==> config.mk <==
export PLATFORM = ihp-sg13g2
export DESIGN_NAME = ds_adc_frontend
export DESIGN_NICKNAME = d
export VERILOG_FILES = /design/src/rtl/ds_adc_frontend_pkg.sv /design/src/rtl/ds_adc_frontend_sync_2ff.sv /design/src/rtl/ds_adc_frontend.sv
export SDC_FILE = /design/constraint.sdc
export NUM_CORES = 1
export LEC_CHECK = 0
export BUFFER_PORTS_ARGS = -buffer_cell sg13g2_buf_4
export CAP_MARGIN = 20
export CELL_PAD_IN_SITES_DETAIL_PLACEMENT = 0
export CELL_PAD_IN_SITES_GLOBAL_PLACEMENT = 1
export CORE_UTILIZATION = 35
export DETAILED_ROUTE_END_ITERATION = 6
export GPL_TIMING_DRIVEN = 0
export PLACE_DENSITY_LB_ADDON = 0.1
export SYNTH_ARGS = -nofsm -noshare
export SYNTH_HDL_FRONTEND = slang
export SYNTH_SLANG_ARGS = --single-unit
==> constraint.sdc <==
create_clock -name CK_i -period 2.4 [get_ports CK_i]
set_clock_uncertainty 0.05 [all_clocks]
set_input_delay 0.12 -clock CK_i [delete_from_list [all_inputs] [get_ports CK_i]]
set_output_delay 0.12 -clock CK_i [all_outputs]
set_load 0.01 [all_outputs]
==> src/rtl/ds_adc_frontend_pkg.sv <==
// Shared constants for the delta-sigma ADC front end.
package ds_adc_frontend_pkg;

    // Default output sample width; the counting window is 2**C_DAT_W_DEF ticks.
    localparam int unsigned C_DAT_W_DEF = 8;

endpackage : ds_adc_frontend_pkg

==> src/rtl/ds_adc_frontend_sync_2ff.sv <==
// Two-flop synchronizer for a single asynchronous input pin.
module sync_2ff (
    input  logic CK_i,
    input  logic XARST_i,
    input  logic D_i,
    output logic Q_o
);

    logic r_s1;
    logic r_s2;

    // Metastability filter: capture on every clock edge, independent of any enable.
    always_ff @(posedge CK_i or negedge XARST_i) begin
        if (!XARST_i) begin
            r_s1 <= 1'b0;
            r_s2 <= 1'b0;
        end else begin
            r_s1 <= D_i;
            r_s2 <= r_s1;
        end
    end

    assign Q_o = r_s2;

endmodule : sync_2ff

==> src/rtl/ds_adc_frontend.sv <==
// First-order delta-sigma ADC front end: samples the comparator, drives the
// integrator feedback bit and counts feedback ones over 2**C_DAT_W ticks.
module ds_adc_frontend
    import ds_adc_frontend_pkg::*;
#(
    parameter int unsigned C_DAT_W = C_DAT_W_DEF
) (
    input  logic               CK_i,
    input  logic               XARST_i,
    input  logic               EN_CK_i,
    input  logic               CLR_i,
    input  logic               CMP_i,
    output logic               FB_o,
    output logic [C_DAT_W-1:0] DAT_o,
    output logic               DAT_EN_o,
    output logic               SAT_o
);

    // One extra bit so a full-scale window (every tick a one) fits without wrap.
    localparam int unsigned C_ACC_W = C_DAT_W + 1;
    localparam logic [C_ACC_W-1:0] C_FULL = {1'b1, {C_DAT_W{1'b0}}};

    logic               w_cmp_s;
    logic [C_DAT_W-1:0] r_ph;
    logic [C_DAT_W-1:0] w_ph_nxt;
    logic [C_ACC_W-1:0] r_acc;
    logic [C_ACC_W-1:0] w_acc_nxt;
    logic [C_ACC_W-1:0] w_sum;
    logic               w_win_end;
    logic               w_full;
    logic               r_fb;
    logic               w_fb_nxt;
    logic [C_DAT_W-1:0] r_dat;
    logic [C_DAT_W-1:0] w_dat_nxt;
    logic               r_dat_en;
    logic               w_dat_en_nxt;
    logic               r_sat;
    logic               w_sat_nxt;

    sync_2ff u_sync_cmp (
        .CK_i    (CK_i),
        .XARST_i (XARST_i),
        .D_i     (CMP_i),
        .Q_o     (w_cmp_s)
    );

    assign w_sum     = r_acc + C_ACC_W'(w_cmp_s);
    assign w_win_end = (r_ph == {C_DAT_W{1'b1}});
    assign w_full    = (w_sum == C_FULL);

    // Next-state: restart beats a tick; a tick at window end publishes the count.
    always_comb begin
        w_ph_nxt     = r_ph;
        w_acc_nxt    = r_acc;
        w_fb_nxt     = r_fb;
        w_dat_nxt    = r_dat;
        w_dat_en_nxt = 1'b0;
        w_sat_nxt    = 1'b0;

        if (CLR_i) begin
            w_ph_nxt  = '0;
            w_acc_nxt = '0;
            w_fb_nxt  = 1'b0;
        end else if (EN_CK_i) begin
            w_fb_nxt = w_cmp_s;
            w_ph_nxt = r_ph + C_DAT_W'(1);
            if (w_win_end) begin
                w_acc_nxt    = '0;
                w_dat_nxt    = w_full ? {C_DAT_W{1'b1}} : w_sum[C_DAT_W-1:0];
                w_sat_nxt    = w_full;
                w_dat_en_nxt = 1'b1;
            end else begin
                w_acc_nxt = w_sum;
            end
        end
    end

    // State and output registers.
    always_ff @(posedge CK_i or negedge XARST_i) begin
        if (!XARST_i) begin
            r_ph     <= '0;
            r_acc    <= '0;
            r_fb     <= 1'b0;
            r_dat    <= '0;
            r_dat_en <= 1'b0;
            r_sat    <= 1'b0;
        end else begin
            r_ph     <= w_ph_nxt;
            r_acc    <= w_acc_nxt;
            r_fb     <= w_fb_nxt;
            r_dat    <= w_dat_nxt;
            r_dat_en <= w_dat_en_nxt;
            r_sat    <= w_sat_nxt;
        end
    end

    assign FB_o     = r_fb;
    assign DAT_o    = r_dat;
    assign DAT_EN_o = r_dat_en;
    assign SAT_o    = r_sat;

endmodule : ds_adc_frontend

==> impl_metrics.json, run 1 <==
{
  "status": "completed",
  "swShare": 0.147,
  "min_delay_path_depth": 4,
  "die_area_mm2": 0.0159,
  "drc": 0,
  "wl_metal2_mm": 2.83,
  "syn2layout_area_growth_pct": 16.1,
  "synth-seq-cells": 30,
  "timing.slew.headroom": 0.874,
  "cts.sinks": 30,
  "path_class": "reg2reg",
  "ys_types": 28,
  "postCtsSetupRepairBufs": 0,
  "peakVddDrop_mv": 3.57,
  "tns_ns": 0,
  "grt_pass1_vias": 1435,
  "syn_avg_cell_area_um2": 17.2,
  "drv_cap": 0,
  "combPwrFrac": 0.040,
  "slew_violations": 0,
  "drt_iter0_markers": 138,
  "grt_antenna_before_repair": 0,
  "tritoncts": "built",
  "yosysTopAreaCell": "dfrbpq_1",
  "die_w_um": 126,
  "nets": 215,
  "cts-htree-levels": 3,
  "power.net_switching_mw": 0.145,
  "synth_top_cell_area_share": 0.504,
  "min_from": "CLR_i",
  "reg2reg_depth": 9,
  "coreArea_mm2": 0.00789,
  "ys_top_cells_by_area": "dfrbpq_1 (50%), o21ai_1 (6.5%), nor2_1 (4.5%), nor3_1 (3.7%), xnor2_1 (3.5%)",
  "hold_viol_final": 0,
  "rrSetupSlack_ns": 0.77,
  "hold_path.class": "in2reg",
  "drive_gt1_frac": 0.176,
  "die_h_um": 126,
  "grt_overflow": 0,
  "fin_util": 0.429,
  "taps": 0,
  "rsz0062_at_grt": "no",
  "avgRoutedWirePerCell_um": 25.1,
  "routed-wl-metal4_um": 98,
  "dp.final_hpwl_mm": 4.00,
  "r2r-start": "r_ph[0]",
  "insertion_delay_ns": 0.22,
  "io_buffer_count": 15,
  "syn_area_mm2": 0.00292,
  "pwr-share-seq": 0.700,
  "leakage_nw": 294,
  "globalplace.congestion": 0.466,
  "diodes": 0,
  "syn-num-nets": 175,
  "clk_pin_slew_ns": 0.04,
  "clock_power_share": 0.260,
  "r2r-end": "DAT_o[5]",
  "ios": 16,
  "vias": 1349,
  "cts-resized-gates": 0,
  "start_util": 0.370,
  "grt.total_usage": 0.0509,
  "max_slew.worst_pin.slew_ns": 0.317,
  "num_rows": 23,
  "ys_seq_area_frac": 0.504,
  "cts_buffers": 9,
  "cts_buffer_depth": 2,
  "cp-startpoint": "r_ph[0]",
  "worstPathRequired_ns": 2.43,
  "crit_fanout": 8,
  "cp-end-kind": "flip-flop",
  "fin_crit_sh": 0.679,
  "yosys_warnings": 1,
  "clockRootBuffer": "buf_4",
  "p_per_area_mw_per_mm2": 291,
  "drtAntennaViolNets": 0,
  "drv_fanout": 0,
  "hold_ws_ns": 0.0948,
  "first_pass_iters": 4,
  "period_needed_ns": 1.63,
  "p_int_mw": 0.839,
  "cp.arrival_ns": 1.66,
  "setup_viol_count_final": 0,
  "synthCells": 170,
  "wirelength_mm": 5.26,
  "grt_max_degree": 9,
  "critPathLaunchType": "flip-flop",
  "wl_metal3_mm": 2.34,
  "max_freq_mhz": 614,
  "avgViaCountPerCell": 6.42,
  "holdPathEnd": "r_acc[8]",
  "grt_pass1_wl_mm": 8.78
}
==> metrics by stage <==
stage / setup WS, ns / total power [mW] / cells / cell area (µm²)
2_1_floorplan: 1.29 / 0.713 / 170 / 2920
3_3_place_gp: 1.13 / 0.730 / 185 / 3130
3_5_place_dp: 0.740 / 0.734 / 198 / 3230
4_1_cts: 0.744 / 0.995 / 210 / 3390
5_1_grt: 0.629 / 1.02 / 210 / 3390
6_report: 0.771 / 0.984 / 210 / 3390
==> critical path, cell delays in order, from the launching register on <==
cell	delay [ns]
dfrbpq_1	0.24
nand4_1	0.19
or4_1	0.24
buf_4	0.09
buf_1	0.17
inv_4	0.06
buf_8	0.07
buf_1	0.17
nor3_2	0.08
nor4_2	0.14
==> area by class of cell <==
| type | instances | area (µm²) |
|---|---|---|
| fillers | 505 | 4500 |
| flip-flops and latches | 30 | 1470 |
| multi-input cells | 120 | 1220 |
| repair buffers | 29 | 328 |
| plain buffers | 13 | 178 |
| clock buffers | 9 | 131 |
| inverters | 7 | 43.5 |
| clock inverters | 2 | 10.9 |
==> cells in the mapped netlist (all sizes together) <==
cell type / number
xnor2: 7
nand2b: 4
a21oi: 2
nor4: 8
nand3: 5
nand2: 8
xor2: 6
a221oi: 1
or4: 1
and2: 1
dfrbpq: 30
inv: 7
nor3: 13
o21ai: 21
nand3b: 1
or2: 1
a21o: 6
and4: 5
nor2b: 3
nand4: 9
buf: 13
nor2: 18
==> how the worst max path moves through the flow <==
stage	to	slack, ns
after floorplan	SAT_o	1.29
after CTS	DAT_o[5]	0.74
final	DAT_o[5]	0.77
after global placement	SAT_o	1.13
after detailed placement	DAT_o[5]	0.74
after global routing	DAT_o[5]	0.63
==> cell usage in the layout (no fill, tap or decap), types with 3 or more instances in the layout <==
cell type and instances:
buf_4 28, nor2_1 18, dfrbpq_1 30, o21ai_1 21, and4_1 5, buf_2 3
inv_1 8, nand2b_1 4, nand3_1 5, a21o_1 6, nor3_1 12, nand4_1 9
xnor2_1 7, xor2_1 6, buf_8 3, nor4_1 7, buf_1 16, nand2_1 8
nor2b_1 3
==> cell families after synthesis <==
kind of cell	synth area share
XOR/XNOR	0.0647
flip-flops	0.504
AO/OA/AOI/OAI	0.103
buffers and inverters	0.0759
AND/OR/NAND/NOR	0.253
==> layer usage <==
metal | up-vias | global-route usage | part of all wire
Metal2 | 617 | 0.133 | 0.54
Metal3 | 29 | 0.0777 | 0.44
Metal1 | 703 | - | -
Metal4 | 0 | 0 | 0.019
Metal5 | - | 0 | 0
==> timing repair <==
action	in CTS	in global routing
hold buffers	1	0
endpoints found under the setup margin	0	0
hold endpoints to repair	1	0
==> registers in the layout, summed over array words and instances, names as in the netlist <==
register	count
r_acc	9
r_ph	8
FB_o	1
DAT_o	8
SAT_o	1
DAT_EN_o	1
u_sync_cmp.Q_o	1
u_sync_cmp.r_s1	1
==> power groups by stage <==
stage | Combinational (mW) | Sequential (mW) | Clock [mW]
final | 0.0391 | 0.689 | 0.256
after global routing | 0.0439 | 0.689 | 0.287
after CTS | 0.0399 | 0.688 | 0.266
after detailed placement | 0.0385 | 0.696 | 0
after global placement | 0.0342 | 0.696 | 0
after floorplan | 0.0181 | 0.695 | 0
No activity file was read; power rests on OpenSTA's default activity.
==> run 2, diff against run 1 <==
Settings changed: ABC_AREA from default to 1.
Clock period 2.4 ns to 1.3 ns, I/O delays scaled along.
==> run 2 against run 1 <==
  * The run now ends with setup timing unresolved
  * Count of clock-buffer cells in the layout stayed put
  * Global-route usage down 0.20 points
  * Via count fell by 8.9%
  * Critical endpoint is now DAT_o[7]
==> impl_metrics.json, run 2 <==
{
  "nets": 228,
  "largest_reg_flops": 9,
  "max_freq_mhz": 732,
  "syn_area_mm2": 0.00259,
  "drv_fanout": 0,
  "wirelength_mm": 4.72,
  "max_stage_delay_ns": 0.21,
  "syn_avg_cell_area_um2": 16.1,
  "coreArea_mm2": 0.00711,
  "drc": 0,
  "hold_viol_final": 0,
  "path_delay_family": "simple AND/OR/NAND/NOR gates",
  "grt_pass1_vias": 1292,
  "grt_max_degree": 9,
  "ios": 16,
  "top_register": "r_acc",
  "synthCells": 161,
  "hold_ws_ns": 0.0408,
  "grt.total_usage": 0.0489,
  "io_buffer_count": 14,
  "leakage_nw": 248,
  "ys_seq_area_frac": 0.568,
  "yosysMostFrequentCell": "nand2_1",
  "taps": 0,
  "ys_types": 21,
  "power_mw": 1.92,
  "placedCellCount": 182,
  "p_per_area_mw_per_mm2": 573,
  "synth_compound_area_frac": 0.0827,
  "yosysTopAreaCell": "dfrbpq_1",
  "cp_num_buf_inv": 3,
  "drt_iter0_markers": 41,
  "globalplace.congestion": 0.469,
  "hold_path.class": "in2reg",
  "avgViaCountPerCell": 5.51,
  "cts_buffer_depth": 2,
  "final_cell_mix": "nand2_1 (34), buf_1 (30), buf_4 (24), dfrbpq_1 (23), o21ai_1 (19)",
  "cp.arrival_ns": 1.42,
  "setup_viol_count_final": 11,
  "syn-num-nets": 166,
  "tritoncts": "built",
  "cp-end-kind": "flip-flop",
  "crit_fanout": 8,
  "synth-seq-cells": 30,
  "start_util": 0.364,
  "first_pass_iters": 4,
  "grt_pass1_wl_mm": 7.48,
  "drv_cap": 0,
  "die_w_um": 121,
  "syn2layout_area_growth_pct": 29.7,
  "violations": "setup timing",
  "peakVddDrop_mv": 14.5,
  "synthSimpleGateAreaFrac": 0.262,
  "critPathLaunchType": "flip-flop",
  "dp.final_hpwl_mm": 3.09,
  "synth_comb_area_leader": "simple AND/OR/NAND/NOR gates",
  "num_rows": 22,
  "clk_pin_slew_ns": 0.04,
  "wl_metal2_mm": 2.39,
  "rrSetupSlack_ns": -0.07,
  "grt_overflow": 0,
  "drive_gt1_frac": 0.269,
  "wl_metal3_mm": 2.25,
  "max_slew.worst_pin.slew_ns": 0.361,
  "path_class": "reg2reg",
  "netlist_top_cells_count": "nand2_1 (39), dfrbpq_1 (30), o21ai_1 (19)",
  "worstPathRequired_ns": 1.35,
  "die_h_um": 121,
  "routed-wl-metal4_um": 79,
  "cts-htree-levels": 3,
  "timing.slew.headroom": 0.856,
  "insertion_delay_ns": 0.22,
  "synth_top_cell_area_share": 0.568,
  "drtAntennaViolNets": 0,
  "ys_top_cells_by_area": "dfrbpq_1 (57%), nand2_1 (11%), o21ai_1 (6.7%), inv_1 (3.8%), nor2_1 (3.4%)",
  "fin_crit_sh": 1.05,
  "grt_antenna_before_repair": 0,
  "setup_ws_ns": -0.0665,
  "period_needed_ns": 1.37,
  "diodes": 0,
  "cts.sinks": 30,
  "synth_xor_area_frac": 0.0281,
  "avgRoutedWirePerCell_um": 21.2,
  "vias": 1229,
  "routed.top_layer": "Metal4",
  "cp_cell_sequence": "nand2_2 > nor3_2 > nand4_1 > buf_1 > nor3_2 > nor2_2 > nor2_2 > nand3_1 > buf_4 > buf_16 > nand2_1",
  "cts_buffers": 9,
  "yosys_warnings": 1,
  "muxShareOfSynthArea": 0,
  "clockRootBuffer": "buf_4",
  "final_common_cell": "nand2_1",
  "cp_slowest_cell": "dfrbpq_2",
  "status": "complete, but fails checks",
  "die_area_mm2": 0.0146,
  "synth_flop_cell": "dfrbpq_1",
  "rsz0062_at_grt": "yes",
  "fin_cells": 223,
  "slew_violations": 0
}
run 2: kinds of logic after synthesis:
kind of cell | Yosys count
AO/OA/AOI/OAI | 23
buffers and inverters | 22
XOR/XNOR | 5
flip-flops | 30
AND/OR/NAND/NOR | 81
run 2: repair_timing:
item / in CTS / in global routing
hold buffers: 2 / 0
pin swaps: 16 / 14
hold endpoints to repair: 3 / 0
endpoints found under the setup margin: 10 / 18
setup buffers: 21 / 16
gates resized for setup: 15 / 14
run 2: layout make-up:
class	instances	area [µm²]
Timing Repair Buffer	51	566
Inverter	19	112
Clock inverter	2	10.9
Clock buffer	9	131
Sequential cell	30	1480
Buffer	3	45.4
Multi-Input combinational cell	109	1010
Fill cell	454	3750
run 2: routing by layer:
layer   GRT usage  vias to the layer above
Metal5          0                        -
Metal3     0.0844                       16
Metal4          0                        0
Metal2      0.114                      549
Metal1          -                      664
run 2: where the power goes:
part / switching (mW) / internal (mW)
logic: 0.0742 / 0.0598
clock network: 0.225 / 0.257
registers: 0.0130 / 1.29
run 2: path summary, 6_finish.rpt:
path | start | depth (start not counted) | endpoint
min in group asynchronous | XARST_i | 2 | DAT_o[6]
max in group asynchronous | XARST_i | 4 | SAT_o
worst max-delay path | u_sync_cmp.Q_o | 11 | DAT_o[7]
worst max register to register | u_sync_cmp.Q_o | 11 | DAT_o[7]
worst min register to register | u_sync_cmp.r_s1 | 0 | u_sync_cmp.Q_o
worst min-delay path | CLR_i | 2 | r_ph[7]
run 2: worst register-to-register path: stages, from the launching register on:
cell,delay [ns]
dfrbpq_2,0.21
nand2_2,0.06
nor3_2,0.11
nand4_1,0.21
buf_1,0.12
nor3_2,0.09
nor2_2,0.07
nor2_2,0.05
nand3_1,0.08
buf_4,0.10
buf_16,0.08
nand2_1,0.03
run 2: through the flow:
| stage | utilization | area, µm² | setup slack (ns) | TNS (ns) |
|---|---|---|---|---|
| after global placement | 0.393 | 2790 | -0.0763 | -0.670 |
| after CTS | 0.455 | 3230 | -0.0451 | -0.392 |
| after global routing | 0.472 | 3350 | -0.201 | -2.13 |
| after floorplan | - | 2590 | 0.122 | 0 |
| final | 0.472 | 3350 | -0.0665 | -0.642 |
| after detailed placement | 0.400 | 2840 | -0.255 | -2.17 |
